<file path="config.mk">
export PLATFORM = ihp-sg13g2
export DESIGN_NAME = lsu_ctrl
export DESIGN_NICKNAME = d
export VERILOG_FILES = /design/src/rtl/lsu_ctrl.sv
export SDC_FILE = /design/constraint.sdc
export NUM_CORES = 1
export LEC_CHECK = 0
export BUFFER_PORTS_ARGS = -buffer_cell sg13g2_buf_1
export CAP_MARGIN = 20
export CORE_MARGIN = 17
export CORE_UTILIZATION = 45
export DETAILED_ROUTE_END_ITERATION = 12
export PLACE_DENSITY = 0.79
export REMOVE_ABC_BUFFERS = 1
export SETUP_SLACK_MARGIN = 0.05
export SLEW_MARGIN = 20
export SYNTH_ARGS = -nofsm -noshare
export SYNTH_HDL_FRONTEND = slang
export SYNTH_SLANG_ARGS = --single-unit
</file>
<file path="constraint.sdc">
create_clock -name clk -period 1.38 [get_ports clk]
set_input_delay 0 -clock clk [delete_from_list [all_inputs] [get_ports clk]]
set_output_delay 0 -clock clk [all_outputs]
set_load 0.05 [all_outputs]
</file>
<file path="src/rtl/lsu_ctrl.sv">
// Load/store unit: req/ack memory handshake, sub-word byte enables, lane replication and load extension.
// Optional misalignment trap enabled by defining LSU_MISALIGN_TRAP_EN.
module lsu_ctrl #(
  parameter int unsigned WORD_WIDTH = 32,
  parameter int unsigned ADDR_WIDTH = 32,
  parameter int unsigned TIMEOUT    = 15
) (
  input  logic                                        clk,
  input  logic                                        rst,
  input  logic                                        lsu_valid,
  input  logic [3:0]                                  lsu_op,
  input  logic [ADDR_WIDTH-1:0]                       lsu_addr,
  input  logic [WORD_WIDTH-1:0]                       lsu_wdata,
  output logic                                        lsu_ready,
  output logic                                        lsu_done,
  output logic [WORD_WIDTH-1:0]                       lsu_rdata,
  output logic [1:0]                                  lsu_err,
  output logic                                        mem_req,
  output logic                                        mem_we,
  output logic [ADDR_WIDTH-$clog2(WORD_WIDTH/8)-1:0]  mem_addr,
  output logic [WORD_WIDTH/8-1:0]                     mem_be,
  output logic [WORD_WIDTH-1:0]                       mem_wdata,
  input  logic                                        mem_ack,
  input  logic [WORD_WIDTH-1:0]                       mem_rdata
);

  localparam int unsigned BYTES   = WORD_WIDTH / 8;
  localparam int unsigned OFF_W   = $clog2(BYTES);
  localparam int unsigned MADDR_W = ADDR_WIDTH - OFF_W;
  localparam int unsigned CNT_W   = $clog2(TIMEOUT + 1);

  typedef enum logic [1:0] {IDLE, REQ, DONE} state_e;

  state_e                  state_q, state_d;
  logic                    ready_q, ready_d, done_q, done_d, req_q, req_d, we_q, we_d;
  logic [WORD_WIDTH-1:0]   rdata_q, rdata_d, wdata_q, wdata_d;
  logic [1:0]              err_q, err_d;
  logic [MADDR_W-1:0]      maddr_q, maddr_d;
  logic [BYTES-1:0]        be_q, be_d;
  logic [CNT_W-1:0]        cnt_q, cnt_d;
  logic [OFF_W-1:0]        off_q, off_d;
  logic [2:0]              nbytes_q, nbytes_d;
  logic                    signed_q, signed_d;

  // Op decode: access size in bytes, sign extension, legality
  logic       op_ok, op_signed;
  logic [2:0] op_nbytes;
  always_comb begin
    op_ok     = 1'b1;
    op_signed = 1'b0;
    op_nbytes = 3'd1;
    case (lsu_op)
      4'b0001: begin op_nbytes = 3'd1; op_signed = 1'b1; end
      4'b0010: begin op_nbytes = 3'd2; op_signed = 1'b1; end
      4'b0011: begin op_nbytes = 3'd4; op_signed = 1'b1; end
      4'b0100: op_nbytes = 3'd1;
      4'b0101: op_nbytes = 3'd2;
      4'b1001: op_nbytes = 3'd1;
      4'b1010: op_nbytes = 3'd2;
      4'b1011: op_nbytes = 3'd4;
      default: op_ok = 1'b0;
    endcase
  end

  // Request-side lane formatting: aligned offset, byte enables, replicated store data
  logic [OFF_W-1:0]      size_mask, raw_off, aln_off;
  logic [3:0]            be_pat;
  logic [BYTES-1:0]      be_new;
  logic [WORD_WIDTH-1:0] wdata_rep;
  logic [1:0]            lane;
  always_comb begin
    size_mask = OFF_W'(op_nbytes - 3'd1);
    raw_off   = lsu_addr[OFF_W-1:0];
    aln_off   = raw_off & ~size_mask;
    be_pat    = (op_nbytes == 3'd4) ? 4'b1111 : (op_nbytes == 3'd2) ? 4'b0011 : 4'b0001;
    be_new    = BYTES'(be_pat) << aln_off;
    wdata_rep = '0;
    lane      = 2'd0;
    for (int unsigned i = 0; i < BYTES; i++) begin
      lane = 2'(i) & 2'(op_nbytes - 3'd1);
      wdata_rep[8*i +: 8] = lsu_wdata[{lane, 3'b000} +: 8];
    end
  end

  // Load-side extraction and extension from the latched offset
  logic [WORD_WIDTH-1:0] shifted, load_ext;
  logic                  sbit;
  always_comb begin
    shifted  = mem_rdata >> {off_q, 3'b000};
    load_ext = '0;
    sbit     = 1'b0;
    case (nbytes_q)
      3'd1: begin
        sbit     = signed_q & shifted[7];
        load_ext = {{(WORD_WIDTH-8){sbit}}, shifted[7:0]};
      end
      3'd2: begin
        sbit     = signed_q & shifted[15];
        load_ext = {{(WORD_WIDTH-16){sbit}}, shifted[15:0]};
      end
      default: begin
        sbit     = signed_q & shifted[31];
        load_ext = {{(WORD_WIDTH-32){sbit}}, shifted[31:0]};
      end
    endcase
  end

  always_comb begin
    state_d  = state_q;
    rdata_d  = rdata_q;
    err_d    = err_q;
    we_d     = we_q;
    maddr_d  = maddr_q;
    be_d     = be_q;
    wdata_d  = wdata_q;
    cnt_d    = cnt_q;
    off_d    = off_q;
    nbytes_d = nbytes_q;
    signed_d = signed_q;
    case (state_q)
      IDLE: begin
        if (lsu_valid && op_ok) begin
          we_d     = lsu_op[3];
          maddr_d  = lsu_addr[ADDR_WIDTH-1:OFF_W];
          be_d     = be_new;
          wdata_d  = wdata_rep;
          off_d    = aln_off;
          nbytes_d = op_nbytes;
          signed_d = op_signed;
          rdata_d  = '0;
          err_d    = 2'b00;
          cnt_d    = '0;
          state_d  = REQ;
`ifdef LSU_MISALIGN_TRAP_EN
          if ((raw_off & size_mask) != '0) begin
            err_d   = 2'b01;
            state_d = DONE;
          end
`endif
        end
      end
      REQ: begin
        if (mem_ack) begin
          rdata_d = we_q ? '0 : load_ext;
          err_d   = 2'b00;
          state_d = DONE;
        end else if (cnt_q == CNT_W'(TIMEOUT - 1)) begin
          err_d   = 2'b10;
          state_d = DONE;
        end else begin
          cnt_d = cnt_q + CNT_W'(1);
        end
      end
      DONE:    state_d = IDLE;
      default: state_d = IDLE;
    endcase
    ready_d = (state_d == IDLE);
    done_d  = (state_d == DONE);
    req_d   = (state_d == REQ);
  end

  always_ff @(posedge clk) begin
    if (rst) begin
      state_q  <= IDLE;
      ready_q  <= 1'b1;
      done_q   <= 1'b0;
      req_q    <= 1'b0;
      we_q     <= 1'b0;
      rdata_q  <= '0;
      wdata_q  <= '0;
      err_q    <= 2'b00;
      maddr_q  <= '0;
      be_q     <= '0;
      cnt_q    <= '0;
      off_q    <= '0;
      nbytes_q <= 3'd1;
      signed_q <= 1'b0;
    end else begin
      state_q  <= state_d;
      ready_q  <= ready_d;
      done_q   <= done_d;
      req_q    <= req_d;
      we_q     <= we_d;
      rdata_q  <= rdata_d;
      wdata_q  <= wdata_d;
      err_q    <= err_d;
      maddr_q  <= maddr_d;
      be_q     <= be_d;
      cnt_q    <= cnt_d;
      off_q    <= off_d;
      nbytes_q <= nbytes_d;
      signed_q <= signed_d;
    end
  end

  assign lsu_ready = ready_q;
  assign lsu_done  = done_q;
  assign lsu_rdata = rdata_q;
  assign lsu_err   = err_q;
  assign mem_req   = req_q;
  assign mem_we    = we_q;
  assign mem_addr  = maddr_q;
  assign mem_be    = be_q;
  assign mem_wdata = wdata_q;

endmodule

</file>
Word level (Yosys, flattened, before mapping)

Index checks and enable logic that the tools add are counted.

Add/subtract/negate cells: 2
Multipliers: 0
Divide/modulo/power cells: 0
$lt $le $gt $ge: 0
Eq/ne operators: 21
Shifts and indexed selects: 5
Multiplexer cells: 22
Bitwise operators: 4
Reductions and logical operators: 12

Operator list:

| kind                                          | count |
|---|---|
| one-hot mux 32 bit (2 select lines)           | 2 |
| 2-to-1 mux 32 bit                             | 3 |
| variable part select 32 x 6 -> 8 bit          | 2 |
| variable part select 32 x 5 -> 8 bit          | 1 |
| >> shifter 32 x 5 -> 32 bit                   | 1 |
| == test 4 bit, second input constant          | 4 |
| 2-to-1 mux 4 bit                              | 4 |
| 2-to-1 mux 2 bit                              | 7 |
| == test 4 x 2 -> 1 bit, second input constant | 2 |
| == test 4 x 3 -> 1 bit, second input constant | 2 |
| != test 2 bit, second input constant          | 4 |
| one-hot mux 2 bit (2 select lines)            | 2 |
| one-hot mux 4 bit (2 select lines)            | 1 |
| OR reduction 8 bit                            | 1 |
| == test 3 x 2 -> 1 bit, second input constant | 2 |
| one-hot mux 3 bit (2 select lines)            | 1 |
| AND reduction 3 bit                           | 2 |
| OR reduction 3 bit                            | 2 |
| adder 4 x 1 -> 4 bit, second input constant   | 1 |
| == test 2 x 1 -> 1 bit, second input constant | 2 |
| == test 4 x 1 -> 1 bit, second input constant | 1 |
| logical NOT 2 bit                             | 2 |
| AND reduction 4 bit                           | 1 |
| left shift 4 x 2 -> 4 bit                     | 1 |
| other kinds (13)                              | 15 |

Register bits after elaboration: 116
Latch bits: 0
Memory bits (writable): 0
Bits in read-only memories: 0
Bits of input ports: 104
Output and inout bits: 104
Memories: 0

Depth between registers and ports, before layout

Gate-level depths: netlist (run 1).

Word-level depth: 7
Mapped depth: 9
Gate-level depth less buffers: 5

Least setup slack after synthesis (run 1)

Ideal clock, no wire load.

Kind: register to register
From: register state_q[0]
To: register off_q[0]
Arrival time: 1131 ps
Slack: 127 ps
Cell stages (with the launch flop): 8
Path buffers: 2
Period minus slack after synthesis: 1253 ps
Path through: dfrbpq_1 -> nand2b_1 -> or2_1 -> buf_8 -> nor2_2 -> buf_16 -> mux2_2 -> nor2_1

Word-level cells in the longest chain between the ends: 2

RTL lines:

| what                                 | line | text |
|---|---|---|
| start: declaration                   | 34   | `state_e state_q, state_d;` |
| start signal: assignment             | 179  | `state_q <= state_d;` |
| logical NOT 2 bit                    | 120  | `case (state_q)` |
| AND reduction 2 bit (no source line) | n/a  |  |
| end signal: assignment               | 175  | `off_q <= '0;` |
| end signal: assignment               | 190  | `off_q <= off_d;` |
| end: declaration                     | 41   | `logic [OFF_W-1:0] off_q, off_d;` |

Every way passes these cells.
A chain may end at the register's enable or synchronous reset.

Worst setup path after layout (run 1)

From: input lsu_op[1]
To: register maddr_q[15], in the netlist mem_addr[15]

Word-level cells in the longest chain between the ends: 5
Elaborated cells between the ends (all ways): 12
Classes of those cells: 8 x eq/ne; 1 x mux; 3 x reduce/logical

RTL lines:

| what                                   | line | text |
|---|---|---|
| start: declaration                     | 11   | `input logic [3:0] lsu_op,` |
| == test 4 bit (tied with other cells)  | 52   | `case (lsu_op)` |
| OR reduction 8 bit (no source line) *  | n/a  |  |
| 2-to-1 mux 1 bit *                     | 52   |  |
| logical AND 1 bit *                    | 122  | `if (lsu_valid && op_ok) begin` |
| AND reduction 2 bit (no source line) * | n/a  |  |
| end signal: assignment                 | 187  | `maddr_q <= maddr_d;` |
| end: declaration                       | 38   | `logic [MADDR_W-1:0] maddr_q, maddr_d;` |

Mark *: on every way between the ends. The rest lies on a longest branch, timed or not.

==> impl_metrics.ini, run 1 <==
[grt]
busiest_layer = Metal2
grt_antenna_before_repair = 0
use_metal3 = 0.1745
grtUsagemetal2 = 0.2878
grt_first_pass_wirelength_um = 46690
grt_pass1_vias = 6350
track_usage = 0.1135
use_metal4 = 0.004498
grt_max_degree = 17
grt.overflow.total = 0

[clock_network]
h-tree-depth = 5
clockBufferDepth = 3
clk_pin_slew_ns = 0.02
clk_latency_ns = 0.36
clock-sinks = 113
cts_tree = done
cts_setup_buffers = 0
clock-root-buffer = buf_8
cts_buffers = 49

[synth]
synthCells = 647
synth.area.top_cells = dfrbpq_1, nand2_1, mux2_1, a21oi_2, a21oi_1
synth_top_area_cell = dfrbpq_1
yosys_register_bits = 113
yosysUniqueCellTypes = 38
synth-warning-count = 1
ys_seq_area_frac = 0.4967
syn-cell-area_mm2 = 0.01115
synthFlopType = dfrbpq_1
yosys-top-cells-count = dfrbpq_1, nand2_1, nor2_1, a21oi_1
netlist.area_leader.share = 0.4967
syn_avg_cell_area_um2 = 17.23
synth.most_common_cell = dfrbpq_1

[critical_path]
required_ns = 1.62
r2r-end = mem_addr[15]
r2r_start = state_q[0]
worstSetupStartpointType = input pin
cp-end-kind = flop
worstPathArrival_ns = 1.51
crit_type = input pin to flop
reg2reg_slack_ns = 0.15
rr_worst_depth = 7
cp_max_fo = 8

[timing]
clock-skew-final_ns = 0.005641
max_freq_ghz = 0.7840
drv_fanout = 1
slew_viol_final = 0
tightest_slew_ns = 0.3670
slew_headroom = 0.8536
finalHoldViolations = 0
whs_ns = 0.01245
rsz0062_at_grt = yes
finalSetupViolations = 0
finalCriticalPeriod_ns = 1.275
period_share = 0.9243
postLayoutSetupSlackWorst_ns = 0.1045

[placement]
pre_cts_ws_ns = 0.1548
dp_hpwl_um = 20810
gp_congestion = 0.5871
io_buffer_count = 206

[min_path]
hold_path_depth = 4
min_from = mem_rdata[23]
hold_class = input pin to flop
min_to = lsu_rdata[15]

[floorplan]
num_rows = 41
die_w_um = 191.4
chipHeight_um = 191.4
tapCellCount = 0
initial_core_util = 0.4582
die_area_mm2 = 0.03663
pin_count = 208
fp.coreArea_mm2 = 0.02433

[pwr]
p_total_w = 0.01061
p_leak_nw = 634.9
peakVddDrop_v = 0.08872
power_density_mw_per_mm2 = 652.3

[routing]
wl_um = 31080
wl_metal4_um = 1628
drc = 0
routedWlPerCell_um = 27.31
drtAntennaViolNets = 0
vias_per_cell = 5.466
drtIter0Drc = 466
drt-metal2-wl_um = 15930
dr.pass1.iters = 5
metal3_length_um = 13510
via_count = 6220

[job]
drv_cap = 0

[finish]
multiInputGateArea_mm2 = 0.004732
antennaDiodeCount = 0
area_growth_pct = 45.89
fill_cells = 1144
nNetsFinal = 1229
drive_gt1_frac = 0.1248
final-seq-area_mm2 = 0.005536

[status]
status = complete, but fails checks
violations = fanout limit
## flip-flops by register name, summed over array words and instances (netlist names)
name	cells
signed_q	1
lsu_rdata	32
mem_be	4
mem_addr	30
mem_we	1
state_q	2
cnt_q	4
lsu_err	1
off_q	2
lsu_ready	1
nbytes_q	3
mem_wdata	32
## cells in the final DEF (no fill, tap or decap)
master	count
tielo	1
and2_1	17
dlygate4sd3_1	88
a21oi_2	29
nor2_1	51
nor2_2	9
buf_2	6
a22oi_1	14
nand3b_1	10
mux2_1	28
tiehi	113
and3_1	1
buf_1	268
nand3_1	22
xnor2_1	1
or4_1	1
dfrbpq_1	113
nor2b_2	3
o21ai_1	24
a21o_1	2
or2_1	8
nor3_1	23
or3_1	8
or2_2	1
mux2_2	2
nand2b_1	22
a221oi_1	2
buf_16	16
buf_4	2
nand2_1	97
buf_8	36
a21oi_1	44
xor2_1	2
nor4_1	2
nor2b_1	11
inv_1	23
nand2_2	29
nor3_2	9
## cells by family (layout without fill, tap and decap cells)
logic type             count (synthesis)  after routing  share of synthesized area
AND/OR/NAND/NOR                      324            324                     0.2595
other                                  2            114                   0.001302
flip-flops                           113            113                     0.4967
multiplexers                          30             30                    0.04916
AO/OA/AOI/OAI                        115            115                     0.1116
buffers and inverters                 60            439                    0.07782
XOR/XNOR                               3              3                   0.003907
## metal layers
| layer | share of wire | up-vias |
|---|---|---|
| Metal5 | 0.00045 | - |
| Metal4 | 0.052 | 4 |
| Metal3 | 0.43 | 253 |
| Metal2 | 0.51 | 2849 |
| Metal1 | - | 3114 |
## through the flow
stage	util	area, um^2	setup TNS, ns	cells
detailed placement	0.5440	13230	0	986
global placement	0.5440	13230	0	986
CTS	0.6682	16260	0	1138
global route	0.6685	16260	0	1138
finish	0.6685	16260	0	1138
floorplan	-	11140	-39.48	707
## report_power, final
part	switching, W	internal [W]
registers	0.0000574	0.00461
clock network	0.00136	0.00346
logic	0.000687	0.000432
## worst max-delay path, stage by stage
cell and delay (ns):
dlygate4sd3_1 0.37, buf_1 0.12, or2_2 0.16, mux2_1 0.17, nand2_2 0.09, buf_1 0.18
buf_1 0.19, nand2_1 0.14, a21oi_2 0.09
## worst max-delay path by stage
stage,slack [ns],to,start,depth (start not counted)
6_report,0.10,mem_addr[15],lsu_op[1],9
5_1_grt,0.04,mem_wdata[20],state_q[0],7
4_1_cts,0.13,lsu_rdata[30],state_q[1],5
3_5_place_dp,0.15,mem_wdata[20],state_q[0],7
3_3_place_gp,0.19,mem_wdata[20],state_q[0],7
2_1_floorplan,-0.78,nbytes_q[0],state_q[0],5
## timing repair
action	CTS	global route
hold buffers	88	0
gates resized for setup	0	2
hold endpoints to repair	98	0
setup endpoints to repair	0	3
## layout make-up
class | count | area share
clock buffers | 49 | 0.09250
clock inverters | 15 | 0.005021
inverters | 8 | 0.002678
multi-input cells | 472 | 0.2910
flip-flops and latches | 113 | 0.3404
tie cells | 114 | 0.05088
repair buffers | 367 | 0.2175
Power figures use the tool's default switching activity.
==> run 2, diff against run 1 <==
--- a/config.mk
+++ b/config.mk
@@ -5,12 +5,13 @@
 export SDC_FILE = /design/constraint.sdc
 export NUM_CORES = 1
 export LEC_CHECK = 0
+export ABC_CLOCK_PERIOD_IN_PS = 1380
 export BUFFER_PORTS_ARGS = -buffer_cell sg13g2_buf_1
 export CAP_MARGIN = 20
 export CORE_MARGIN = 17
-export CORE_UTILIZATION = 45
+export CORE_UTILIZATION = 53
 export DETAILED_ROUTE_END_ITERATION = 12
-export PLACE_DENSITY = 0.79
+export PLACE_DENSITY = 0.9
 export REMOVE_ABC_BUFFERS = 1
 export SETUP_SLACK_MARGIN = 0.05
 export SLEW_MARGIN = 20
==> run 2 against run 1 <==
  * The run still ends with fanout limit unresolved
  * First-iteration DRC count is 63% higher
  * Sequential power about the same
  * Clock-buffer cell count stayed put
  * Core utilization is 14 points higher
  * Power is 2.1% higher
  * Clock skew is 0.0037 ns higher
  * Combinational power rose by 6%
  * Global-route usage rose by 4.1 points
  * Via count up 13%
  * Die area decreased by 13%
  * Setup slack got worse by 0.059 ns
  * Critical path type is now flop to flop
  * Largest cell class unchanged
==> impl_metrics.ini, run 2 (synthesis results as in run 1) <==
[status]
status = complete, but fails checks
violations = fanout limit

[critical_path]
cp_max_fo = 8
cpPeakStageDelay_ns = 0.22
r2r-end = mem_wdata[16]
required_ns = 1.61
r2r_start = state_q[0]
crit_type = flop to flop
reg2reg_slack_ns = 0.05
worstPathArrival_ns = 1.56
crit_path_top_delay_cell = buf_1
cp_cell_sequence = nand2b_1, or2_2, nor2_2, buf_8, buf_1, nor2_1, nor3_1
rr_worst_depth = 7
worstSetupStartpointType = flop
cp-end-kind = flop

[placement]
io_buffer_count = 206
place_inst = 981
pre_cts_ws_ns = 0.1326
placed_cell_area_mm2 = 0.01318
dp_hpwl_um = 20480
gp_congestion = 0.5789

[routing]
via_count = 7015
drtIter0Drc = 760
dr.pass1.iters = 5
wl_um = 37570
vias_per_cell = 6.170
drtAntennaViolNets = 0
drt-metal2-wl_um = 17630
drc = 0
wl_metal4_um = 4426
routedWlPerCell_um = 33.04
metal3_length_um = 15440

[floorplan]
chipHeight_um = 179.0
num_rows = 37
die_w_um = 179.0
tapCellCount = 0
die_area_mm2 = 0.03205
fp.coreArea_mm2 = 0.02021
initial_core_util = 0.5516
pin_count = 208

[finish]
final_cell_mix = buf_1, dfrbpq_1, tiehi, nand2_1, dlygate4sd3_1
final-seq-area_mm2 = 0.005536
instances_no_fill = 1137
antennaDiodeCount = 0
nNetsFinal = 1228
final_common_cell = buf_1
multiInputGateArea_mm2 = 0.004746
fill_cells = 635
area_growth_pct = 46.02
drive_gt1_frac = 0.1328
fin_area_mm2 = 0.01628

[pwr]
p_leak_nw = 415.9
power_density_mw_per_mm2 = 665.1
peakVddDrop_v = 0.006850

[grt]
grt_antenna_before_repair = 0
grt.overflow.total = 0
grt_first_pass_wirelength_um = 54150
grt_max_degree = 17
grt_pass1_vias = 6870
track_usage = 0.1543

[timing]
max_freq_ghz = 0.7491
slew_headroom = 0.8598
finalCriticalPeriod_ns = 1.335
slew_viol_final = 0
tns_ns = 0
finalSetupViolations = 0
drv_fanout = 1
period_share = 0.9673
clock-skew-final_ns = 0.009308
tightest_slew_ns = 0.3516
rsz0062_at_grt = yes
postLayoutSetupSlackWorst_ns = 0.04512
finalHoldViolations = 0

[clock_network]
cts_buffers = 49
clk_latency_ns = 0.37
clk_pin_slew_ns = 0.03
clock-root-buffer = buf_8
h-tree-depth = 5
clockBufferDepth = 3
cts_tree = done
clock-sinks = 113

[min_path]
hold_class = input pin to flop
min_from = mem_rdata[22]
hold_path_depth = 5
min_to = lsu_rdata[6]

[job]
drv_cap = 0
-- run 2: how the worst max path moves through the flow --
stage                    endpoint  slack (ns)        from
floorplan             nbytes_q[0]       -0.78  state_q[0]
global placement    mem_wdata[16]        0.19         rst
detailed placement   lsu_rdata[0]        0.13   lsu_op[1]
CTS                   mem_addr[6]        0.08  state_q[0]
global route            mem_be[3]       -0.01  state_q[0]
finish              mem_wdata[16]        0.05  state_q[0]
-- run 2: layout make-up --
class                      instances  share of cell area
multi-input combinational        472              0.2916
sequential                       113              0.3401
tie                              114             0.05084
inverter                           8            0.002676
clock buffer                      49             0.09242
clock inverter                    15            0.005017
timing repair buffer             366              0.2173
-- run 2: critical path: cells and delay by family, from the launching register on --
family | cells | cell delay [ns]
flip-flops | 1 | 0.20
buffers and inverters | 2 | 0.34
AND/OR/NAND/NOR | 5 | 0.65
-- run 2: through the flow --
step	hold WS [ns]	utilization	total power, W
3_5_place_dp	0.1703	0.6523	0.005599
2_1_floorplan	0.04990	-	0.005258
5_1_grt	0.0006411	0.8054	0.01109
4_1_cts	0.005982	0.8003	0.01062
3_3_place_gp	0.1665	0.6523	0.005577
6_report	0.01663	0.8054	0.01083
-- run 2: timing repair --
item	4_1_cts	5_1_grt
resized for setup	0	9
endpoints found under the setup margin	0	31
endpoints found under the hold margin	96	0
hold buffers	86	0
setup buffers	0	6
-- run 2: report_power, final --
group / switching (W) / internal [W]
clock: 0.00150 / 0.00346
sequential: 0.0000679 / 0.00460
combinational: 0.000752 / 0.000437
-- run 2: per-layer routing --
metal / part of all wire / track usage
Metal4: 0.12 / 0.02181
Metal5: 0.0018 / 0
Metal3: 0.41 / 0.2217
Metal2: 0.47 / 0.3954
==> run 3, diff against run 2 <==
--- a/config.mk
+++ b/config.mk
@@ -5,13 +5,13 @@
 export SDC_FILE = /design/constraint.sdc
 export NUM_CORES = 1
 export LEC_CHECK = 0
+export ABC_AREA = 1
 export ABC_CLOCK_PERIOD_IN_PS = 1380
 export BUFFER_PORTS_ARGS = -buffer_cell sg13g2_buf_1
-export CAP_MARGIN = 20
 export CORE_MARGIN = 17
 export CORE_UTILIZATION = 53
 export DETAILED_ROUTE_END_ITERATION = 12
-export PLACE_DENSITY = 0.9
+export PLACE_DENSITY = 0.79
 export REMOVE_ABC_BUFFERS = 1
 export SETUP_SLACK_MARGIN = 0.05
 export SLEW_MARGIN = 20
==> run 3 against run 2 <==
  * Global-route usage down 2.3 points
  * Setup slack better by 0.089 ns
  * Synthesized area down 0.65%
  * Maximum frequency up 7.1%
  * Critical path depth unchanged
  * The flow still finishes with violations (fanout limit)
  * Power down 1.3%
  * Core utilization up 0.94 points
  * Non-clock buffer count up 8
  * Cell count up 9.6%
  * Largest cell class unchanged
  * Wire length down 16%
  * Sequential power about the same
  * Highest routed layer unchanged
==> impl_metrics.ini, run 3 <==
[clock_network]
clock-sinks = 113
clk_pin_slew_ns = 0.02
clock-root-buffer = buf_8
clk_latency_ns = 0.36
clockBufferDepth = 3
h-tree-depth = 5
cts_tree = done
cts_buffers = 49

[floorplan]
num_rows = 37
initial_core_util = 0.5498
fp.coreArea_mm2 = 0.02014
die_area_mm2 = 0.03188
die_w_um = 178.5
chipHeight_um = 178.5
tapCellCount = 0
pin_count = 208

[routing]
drtAntennaViolNets = 0
wl_um = 31640
drc = 0
vias_per_cell = 5.482
dr.pass1.iters = 5
drtIter0Drc = 485
routedWlPerCell_um = 25.40
via_count = 6831

[synth]
syn-cell-area_mm2 = 0.01107
yosys_register_bits = 113
synthCells = 750
netlist.area_leader.share = 0.4999
yosysUniqueCellTypes = 26
synth_top_area_cell = dfrbpq_1
synth.area.top_cells = dfrbpq_1, nand2_1, o21ai_1, nand3_1, inv_1
synth-warning-count = 1
ys_seq_area_frac = 0.4999
yosys-top-cells-count = nand2_1, dfrbpq_1, o21ai_1, nand3_1, inv_1
synth.most_common_cell = nand2_1
syn_avg_cell_area_um2 = 14.76
synthFlopType = dfrbpq_1

[timing]
max_freq_ghz = 0.8025
finalCriticalPeriod_ns = 1.246
clock-skew-final_ns = 0.01551
finalHoldViolations = 0
slew_viol_final = 0
slew_headroom = 0.8878
drv_fanout = 1
tns_ns = 0
rsz0062_at_grt = no
period_share = 0.9030
finalSetupViolations = 0
tightest_slew_ns = 0.2813

[finish]
fin_area_mm2 = 0.01641
area_growth_pct = 48.19
drive_gt1_frac = 0.1027
final_cell_mix = buf_1, nand2_1, dfrbpq_1, tiehi, o21ai_1
final_common_cell = buf_1
nNetsFinal = 1337
fin_util = 0.8148
antennaDiodeCount = 0

[grt]
grt_max_degree = 17
grtUsagemetal2 = 0.3584
grt.overflow.total = 0
grt_first_pass_wirelength_um = 47340
grt_antenna_before_repair = 0
track_usage = 0.1311
busiest_layer = Metal2
grt_pass1_vias = 6673
use_metal3 = 0.1757
use_metal4 = 0.01228

[placement]
io_buffer_count = 206
dp_hpwl_um = 20680
gp_congestion = 0.5339
placed_cell_area_mm2 = 0.01342

[critical_path]
worstPathArrival_ns = 1.47
rr_worst_depth = 7
worstSetupStartpointType = flop
crit_type = flop to flop
cp_max_fo = 7
required_ns = 1.61
cp-end-kind = flop

[min_path]
hold_path_depth = 7
hold_class = input pin to flop

[pwr]
p_total_w = 0.01069
peakVddDrop_v = 0.01475
p_leak_nw = 375.7
power_density_mw_per_mm2 = 651.2

[status]
violations = fanout limit
status = complete, but fails checks

[job]
drv_cap = 0
-- run 3: cell count changes after synthesis, sizes merged, moves of 11 or more --
cell   before  now
a21oi      73   62
and2       17    0
inv         8   76
mux2       30    0
nand2     126  191
nand3      22   82
nor2       60   38
nor2b      14    3
nor3       32    4
o21ai      24   99
-- run 3: cell type report --
cell class / instances / area [um^2]
clock buffer: 49 / 1504
clock inverter: 15 / 81.65
fill: 774 / 3730
inverter: 76 / 439.1
multi-input combinational: 505 / 4429
sequential: 113 / 5536
tie: 114 / 827.4
timing repair buffer: 374 / 3593
-- run 3: per-layer routing --
layer	vias to the layer above	wire, um
Metal1	3392	-
Metal2	3105	17260
Metal3	332	12030
Metal4	2	2334
Metal5	-	18
-- run 3: final timing paths --
kind	end	slack (ns)	start
worst max-delay path	mem_be[0]	0.13	state_q[0]
worst min-delay path	lsu_rdata[10]	0.03	mem_rdata[26]
worst max register to register	mem_be[0]	0.13	state_q[0]
worst min register to register	mem_wdata[16]	0.29	mem_wdata[16]
-- run 3: cell families after synthesis --
family,synth area share
compound gates,0.1499
other cells,0.001311
flops,0.4999
simple gates,0.2484
buf+inv,0.1004
-- run 3: where the power goes --
| part | internal [W] | total (W) | switching (W) |
|---|---|---|---|
| Clock | 0.00346 | 0.00489 | 0.00143 |
| Combinational | 0.000389 | 0.00111 | 0.000722 |
| Sequential | 0.00462 | 0.00468 | 0.0000599 |
| Total | 0.00847 | 0.0107 | 0.00221 |
-- run 3: what timing repair did --
item                                    in CTS  in global routing
hold buffers                                83                  0
gates resized for setup                      0                  7
setup buffers                                0                  2
hold endpoints to repair                    81                  0
endpoints found under the setup margin       0                 52
-- run 3: critical path: stages, from the launching register on --
cell and delay, ns:
dfrbpq_1 0.20, nor3_2 0.15, nand2_2 0.15, buf_1 0.14
buf_1 0.14, a21oi_1 0.18, a22oi_1 0.10, nor2_1 0.07
-- run 3: stage by stage --
| stage | setup slack, ns | hold slack (ns) | std cells |
|---|---|---|---|
| global placement | 0.1518 | 0.1606 | 1097 |
| finish | 0.1339 | 0.02945 | 1246 |
| floorplan | -0.5083 | 0.04990 | 808 |
| global route | 0.04839 | 0.01929 | 1246 |
| detailed placement | 0.09125 | 0.1634 | 1097 |
| CTS | 0.06208 | 0.01604 | 1244 |
